## src/rtl/ps2_host_tx.sv

```systemverilog
`default_nettype none
// ============================================================================
// Module      : ps2_host_tx
// Description : Host-to-device PS/2 command transmitter (request-to-send,
//               bit-serial on device clock falls, ACK check, timeout).
//               Optional macro PS2_HOST_TX_RETRY_EN: up to 2 automatic retries.
// Revision    : 1.0 - initial release
// ============================================================================
module ps2_host_tx #(
    parameter int CLK_HZ         = 12000000,
    parameter int INHIBIT_US     = 100,
    parameter int TIMEOUT_CYCLES = 24000
) (
    input  logic       clk,
    input  logic       rst,
    input  logic       ps2clk_in,
    input  logic       ps2data_in,
    output logic       ps2clk_oe,
    output logic       ps2data_oe,
    input  logic [7:0] tx_data,
    input  logic       tx_start,
    output logic       busy,
    output logic       done,
    output logic       error
);

    localparam int c_inhibit_cycles = CLK_HZ / 1000000 * INHIBIT_US;
    localparam int c_cnt_max = (c_inhibit_cycles > TIMEOUT_CYCLES) ? c_inhibit_cycles : TIMEOUT_CYCLES;
    localparam int c_cnt_w   = $clog2(c_cnt_max + 1);
    localparam logic [c_cnt_w-1:0] c_inh_last = c_cnt_w'(c_inhibit_cycles - 1);
    localparam logic [c_cnt_w-1:0] c_to_last  = c_cnt_w'(TIMEOUT_CYCLES - 1);

    localparam logic [2:0] c_st_idle    = 3'd0;
    localparam logic [2:0] c_st_inhibit = 3'd1;
    localparam logic [2:0] c_st_rts     = 3'd2;
    localparam logic [2:0] c_st_data    = 3'd3;
    localparam logic [2:0] c_st_ack     = 3'd4;
    localparam logic [2:0] c_st_wait    = 3'd5;

    logic               r_clk_s1, r_clk_s2, r_dat_s1, r_dat_s2;
    logic [2:0]         r_clk_sh;
    logic               r_clk_f, r_clk_f_d;
    logic               w_fall;

    logic [2:0]         r_state, w_state_nxt;
    logic [c_cnt_w-1:0] r_cnt, w_cnt_nxt;
    logic [8:0]         r_shift, w_shift_nxt;
    logic [3:0]         r_bitcnt, w_bitcnt_nxt;
    logic               r_ok, w_ok_nxt;
    logic               r_clk_oe, w_clk_oe_nxt;
    logic               r_data_oe, w_data_oe_nxt;
    logic               r_busy, w_busy_nxt;
    logic               r_done, w_done_nxt;
    logic               r_error, w_error_nxt;
    logic               w_fail;
`ifdef PS2_HOST_TX_RETRY_EN
    logic [1:0]         r_retry, w_retry_nxt;
    logic [7:0]         r_byte, w_byte_nxt;
`endif

    // Pads are asynchronous; CLK also gets a 3-sample glitch filter
    always_ff @(posedge clk) begin
        if (rst) begin
            r_clk_s1  <= 1'b1;
            r_clk_s2  <= 1'b1;
            r_dat_s1  <= 1'b1;
            r_dat_s2  <= 1'b1;
            r_clk_sh  <= 3'b111;
            r_clk_f   <= 1'b1;
            r_clk_f_d <= 1'b1;
        end else begin
            r_clk_s1  <= ps2clk_in;
            r_clk_s2  <= r_clk_s1;
            r_dat_s1  <= ps2data_in;
            r_dat_s2  <= r_dat_s1;
            r_clk_sh  <= {r_clk_sh[1:0], r_clk_s2};
            if (&r_clk_sh)
                r_clk_f <= 1'b1;
            else if (~|r_clk_sh)
                r_clk_f <= 1'b0;
            r_clk_f_d <= r_clk_f;
        end
    end

    assign w_fall = r_clk_f_d & ~r_clk_f;

    always_comb begin
        w_state_nxt   = r_state;
        w_cnt_nxt     = r_cnt;
        w_shift_nxt   = r_shift;
        w_bitcnt_nxt  = r_bitcnt;
        w_ok_nxt      = r_ok;
        w_clk_oe_nxt  = r_clk_oe;
        w_data_oe_nxt = r_data_oe;
        w_busy_nxt    = r_busy;
        w_done_nxt    = 1'b0;
        w_error_nxt   = 1'b0;
        w_fail        = 1'b0;
`ifdef PS2_HOST_TX_RETRY_EN
        w_retry_nxt   = r_retry;
        w_byte_nxt    = r_byte;
`endif
        // Device-clock watchdog for every state after the inhibit phase
        if (r_state == c_st_rts || r_state == c_st_data ||
            r_state == c_st_ack || r_state == c_st_wait) begin
            if (w_fall)
                w_cnt_nxt = '0;
            else if (r_cnt == c_to_last)
                w_fail = 1'b1;
            else
                w_cnt_nxt = r_cnt + 1'b1;
        end

        case (r_state)
            c_st_idle: begin
                w_clk_oe_nxt  = 1'b0;
                w_data_oe_nxt = 1'b0;
                w_busy_nxt    = 1'b0;
                if (tx_start && !r_done && !r_error) begin
                    w_state_nxt  = c_st_inhibit;
                    w_cnt_nxt    = '0;
                    w_shift_nxt  = {~^tx_data, tx_data};
                    w_clk_oe_nxt = 1'b1;
                    w_busy_nxt   = 1'b1;
`ifdef PS2_HOST_TX_RETRY_EN
                    w_retry_nxt  = 2'd0;
                    w_byte_nxt   = tx_data;
`endif
                end
            end
            c_st_inhibit: begin
                if (r_cnt == c_inh_last) begin
                    w_cnt_nxt     = '0;
                    w_data_oe_nxt = 1'b1;
                    w_state_nxt   = c_st_rts;
                end else begin
                    w_cnt_nxt = r_cnt + 1'b1;
                end
            end
            c_st_rts: begin
                w_clk_oe_nxt = 1'b0;
                w_bitcnt_nxt = 4'd0;
                w_state_nxt  = c_st_data;
            end
            c_st_data: begin
                if (w_fall) begin
                    if (r_bitcnt == 4'd9) begin
                        w_data_oe_nxt = 1'b0;
                        w_state_nxt   = c_st_ack;
                    end else begin
                        w_data_oe_nxt = ~r_shift[0];
                        w_shift_nxt   = {1'b0, r_shift[8:1]};
                        w_bitcnt_nxt  = r_bitcnt + 4'd1;
                    end
                end
            end
            c_st_ack: begin
                if (w_fall) begin
                    w_ok_nxt    = ~r_dat_s2;
                    w_state_nxt = c_st_wait;
                end
            end
            c_st_wait: begin
                if (r_clk_f && r_dat_s2) begin
                    if (r_ok) begin
                        w_done_nxt  = 1'b1;
                        w_busy_nxt  = 1'b0;
                        w_state_nxt = c_st_idle;
                    end else begin
                        w_fail = 1'b1;
                    end
                end
            end
            default: w_state_nxt = c_st_idle;
        endcase

        if (w_fail) begin
            w_done_nxt    = 1'b0;
            w_clk_oe_nxt  = 1'b0;
            w_data_oe_nxt = 1'b0;
            w_error_nxt   = 1'b1;
            w_busy_nxt    = 1'b0;
            w_state_nxt   = c_st_idle;
`ifdef PS2_HOST_TX_RETRY_EN
            if (r_retry != 2'd2) begin
                w_retry_nxt  = r_retry + 2'd1;
                w_error_nxt  = 1'b0;
                w_busy_nxt   = 1'b1;
                w_clk_oe_nxt = 1'b1;
                w_cnt_nxt    = '0;
                w_shift_nxt  = {~^r_byte, r_byte};
                w_state_nxt  = c_st_inhibit;
            end
`endif
        end
    end

    always_ff @(posedge clk) begin
        if (rst) begin
            r_state   <= c_st_idle;
            r_cnt     <= '0;
            r_shift   <= '0;
            r_bitcnt  <= '0;
            r_ok      <= 1'b0;
            r_clk_oe  <= 1'b0;
            r_data_oe <= 1'b0;
            r_busy    <= 1'b0;
            r_done    <= 1'b0;
            r_error   <= 1'b0;
`ifdef PS2_HOST_TX_RETRY_EN
            r_retry   <= 2'd0;
            r_byte    <= 8'd0;
`endif
        end else begin
            r_state   <= w_state_nxt;
            r_cnt     <= w_cnt_nxt;
            r_shift   <= w_shift_nxt;
            r_bitcnt  <= w_bitcnt_nxt;
            r_ok      <= w_ok_nxt;
            r_clk_oe  <= w_clk_oe_nxt;
            r_data_oe <= w_data_oe_nxt;
            r_busy    <= w_busy_nxt;
            r_done    <= w_done_nxt;
            r_error   <= w_error_nxt;
`ifdef PS2_HOST_TX_RETRY_EN
            r_retry   <= w_retry_nxt;
            r_byte    <= w_byte_nxt;
`endif
        end
    end

    assign ps2clk_oe  = r_clk_oe;
    assign ps2data_oe = r_data_oe;
    assign busy       = r_busy;
    assign done       = r_done;
    assign error      = r_error;

endmodule
`default_nettype wire

```

## config.mk

```make
export PLATFORM = asap7
export DESIGN_NAME = ps2_host_tx
export DESIGN_NICKNAME = d
export VERILOG_FILES = /design/src/rtl/ps2_host_tx.sv
export SDC_FILE = /design/constraint.sdc
export NUM_CORES = 1
export LEC_CHECK = 0
export BUFFER_PORTS_ARGS = -buffer_cell BUFx2_ASAP7_75t_R
export CAP_MARGIN = 10
export CORE_MARGIN = 1.2
export CORE_UTILIZATION = 60
export CORNER = BC
export DETAILED_ROUTE_END_ITERATION = 6
export PLACE_DENSITY_LB_ADDON = 0.08
export SYNTH_ARGS = -nofsm -noshare
export SYNTH_HDL_FRONTEND = slang
export SYNTH_SLANG_ARGS = --single-unit
```

## constraint.sdc

```tcl
# times in ps, capacitances in fF
create_clock -name clk -period 580 [get_ports clk]
set_clock_uncertainty 10 [all_clocks]
set_input_delay 116 -clock clk [delete_from_list [all_inputs] [get_ports clk]]
set_output_delay 116 -clock clk [all_outputs]
set_load 0.5 [all_outputs]
```

==> impl_metrics.py <==
metrics = {
    "pwr": {
        "power_frac_comb_pct": 14.8,
        "pwr-share-clk_pct": 33.5,
        "p_leak_nw": 24.3,
        "p_sw_w": 0.0000676,
        "sequentialPowerShare_pct": 51.7,
        "peakVddDrop_mv": 2.34,
        "p_int_w": 0.000182,
        "p_sw_share_pct": 27.0,
        "power_density_mw_per_mm2": 6220,
    },
    "floorplan": {
        "die_width_um": 10.3,
        "row_count": 28,
        "initial_core_util_pct": 63.6,
        "dieArea_um2": 107,
        "fp.coreArea_um2": 59.2,
        "io_pins": 18,
        "die_h_um": 10.3,
    },
    "global_route": {
        "grt_pass1_vias": 2411,
        "track_usage_pct": 7.33,
        "grt_start_max_net_pins": 31,
        "grt.overflow.total": 0,
        "grt_pass1_wl_um": 1060,
    },
    "synth": {
        "yosysTopAreaCellShare_pct": 35.6,
        "synthXorXnorAreaFrac_pct": 5.53,
        "synth_ff_type": "DFFHQNx1",
        "synthAdderAreaFrac_pct": 0,
        "yosys-top-cells-area": "DFFHQNx1 (36%), NAND2x1 (6.3%), XNOR2x2 (5.1%), AOI211x1 (4.6%), OA211x2 (4.3%)",
        "yosysSeqAreaShare_pct": 35.6,
        "synth-compound-area-share_pct": 22.6,
        "syn_area_um2": 37.7,
        "synth_comb_area_leader": "simple AND/OR/NAND/NOR gates",
        "yosys_register_bits": 46,
        "ys_async_sr_fraction_pct": 0,
        "yosys.area.top_type": "DFFHQNx1",
        "yosysUniqueCellTypes": 30,
        "syn_inst": 295,
        "synthSimpleGateAreaFrac_pct": 29.1,
        "ys_warn_count": 1,
        "synth_nets": 308,
        "syn-mean-instance-area_um2": 0.128,
    },
    "placement": {
        "gp_congestion": 0.548,
        "place_inst": 350,
        "dp_hpwl_um": 443,
        "portBuffers": 17,
    },
    "final_layout": {
        "layout.cells.non_filler": 358,
        "layout-drive-gt1-share_pct": 30.5,
        "fill_cells": 336,
        "syn_to_final_growth_pct": 6.66,
        "nets": 314,
        "ff_latch_area_um2": 13.4,
        "n_antenna_cell": 0,
        "multiInputGateArea_um2": 21.6,
    },
    "flow_run": {
        "cap_viol_max_count": 0,
    },
    "clocking": {
        "ctsResizeCount": 0,
        "cts_setup_buffers": 0,
        "root_buffer": "BUFx2",
        "htree_levels": 2,
        "clock_latency_ps": 43,
        "path_clk_slew_ps": 35,
        "cts_buffer_depth": 2,
        "clkSinkCount": 46,
        "postCtsHoldBufs": 0,
        "cts_tree": "done",
        "cts_buffers": 5,
    },
    "drt": {
        "dr_total_vias": 2569,
        "remaining_drc_errors": 0,
        "routed_wl_um": 617,
        "wl_per_cell_um": 1.72,
        "first_iter_violations": 74,
        "ant_nets": 0,
        "first_pass_iters": 4,
        "vias_per_cell": 7.18,
    },
    "min_path": {
        "holdCritPathClass": "flip-flop to flip-flop",
    },
    "timing": {
        "rsz0062_at_grt": "no",
        "slew_viol_final": 0,
        "tightestPinTransition_ps": 123,
        "fmax_mhz": 3520,
        "hold_viol_final": 0,
        "fin_crit_sh_pct": 48.9,
        "period_needed_ps": 284,
        "slew_headroom_pct": 61.6,
        "setup_violations": 0,
        "tns_ps": 0,
    },
    "setup_path": {
        "worstPathRequired_ps": 602,
        "crit_type": "flip-flop to flip-flop",
        "crit_path_start_kind": "flip-flop",
        "arrival_ps": 306,
        "critical_path.max_fanout": 21,
        "cp-end-kind": "flip-flop",
    },
    "outcome": {
        "run_status": "complete, no violations",
    },
}
==> final timing paths <==
| check | start | slack, ps | to | depth (start not counted) |
|---|---|---|---|---|
| hold reg to reg | r_clk_s2 | 22 | r_clk_sh[0] | 1 |
| setup / recovery | r_state[2] | 296 | r_shift[2] | 6 |
| setup reg to reg | r_state[2] | 296 | r_shift[2] | 6 |
| hold / removal | r_clk_s2 | 22 | r_clk_sh[0] | 1 |
==> worst max-delay path, stage by stage, from the launching register on <==
cell	delay, ps
DFFHQNx1	78
INVx1	17
OR3x1	67
OAI21x1	25
AOI21x1	23
OA211x2	37
AOI211x1	11
==> logic make-up (layout without fill, tap and decap cells) <==
| kind of cell | after synthesis | count (layout) |
|---|---|---|
| xor gates and xnor gates | 13 | 13 |
| AOI/OAI and AO/OA | 72 | 72 |
| and+or+nand+nor | 116 | 116 |
| buffers and inverters | 48 | 55 |
| DFF | 46 | 46 |
==> cells in the mapped netlist, types with 12 or more instances <==
library cell / n
AND2x2: 13
AND3x1: 12
AO21x1: 13
BUFx2: 15
DFFHQNx1: 46
INVx1: 30
NAND2x1: 27
NOR2x1: 16
OA211x2: 14
OA21x2: 14
OR3x1: 12
XNOR2x2: 12
==> cell usage in the layout, fill, tap and decap left out, types with 4 or more instances in the layout <==
cell	count
DFFHQNx1	46
OAI21x1	5
AOI211x1	10
BUFx2	22
OR4x1	8
OR2x2	10
AO21x1	13
AND3x1	12
NAND3x1	5
AOI21x1	8
NAND2x1	27
OA211x2	14
AO32x1	4
AND4x1	4
XNOR2x2	12
AND2x2	13
OA21x2	14
NOR2x1	16
OR5x1	7
INVx1	30
OR3x1	12
==> layer usage <==
metal  routed length (um)  track usage [%]
M7                      0                0
M6                      0                0
M5                     14             1.85
M4                     46             2.42
M3                    283             13.2
M2                    272             18.2
==> power groups by stage <==
stage | logic [W] | registers [W] | clock network (W)
finish | 0.0000370 | 0.000129 | 0.0000836
CTS | 0.0000372 | 0.000129 | 0.0000840
global placement | 0.0000368 | 0.000134 | 0
detailed placement | 0.0000370 | 0.000134 | 0
global route | 0.0000389 | 0.000130 | 0.0000874
floorplan | 0.0000332 | 0.000132 | 0
==> metrics by stage <==
stage	cell area, um^2	power, W	utilization (%)	setup WS (ps)	hold slack, ps
floorplan	37.7	0.000166	-	319	20.4
global placement	39.2	0.000170	66.2	258	20.8
detailed placement	39.2	0.000171	66.2	256	21.0
CTS	40.2	0.000250	67.9	298	22.8
global route	40.2	0.000256	67.9	283	24.2
finish	40.2	0.000250	67.9	296	22.3
==> state kept, by name (all words and copies together), names as in the netlist, 3 cells and up <==
| signal | count |
|---|---|
| r_bitcnt | 4 |
| r_clk_sh | 3 |
| r_cnt | 15 |
| r_shift | 9 |
| r_state | 3 |
==> final cells by class <==
class                      instances  share of cell area [%]
clock buffer                       6                    2.00
clock inverter                     2                   0.544
inverter                          30                    3.27
multi-input combinational        201                    53.7
sequential                        46                    33.4
tap                               56                    4.06
timing repair buffer              17                    3.08
No activity file was read; power rests on OpenSTA's default activity.
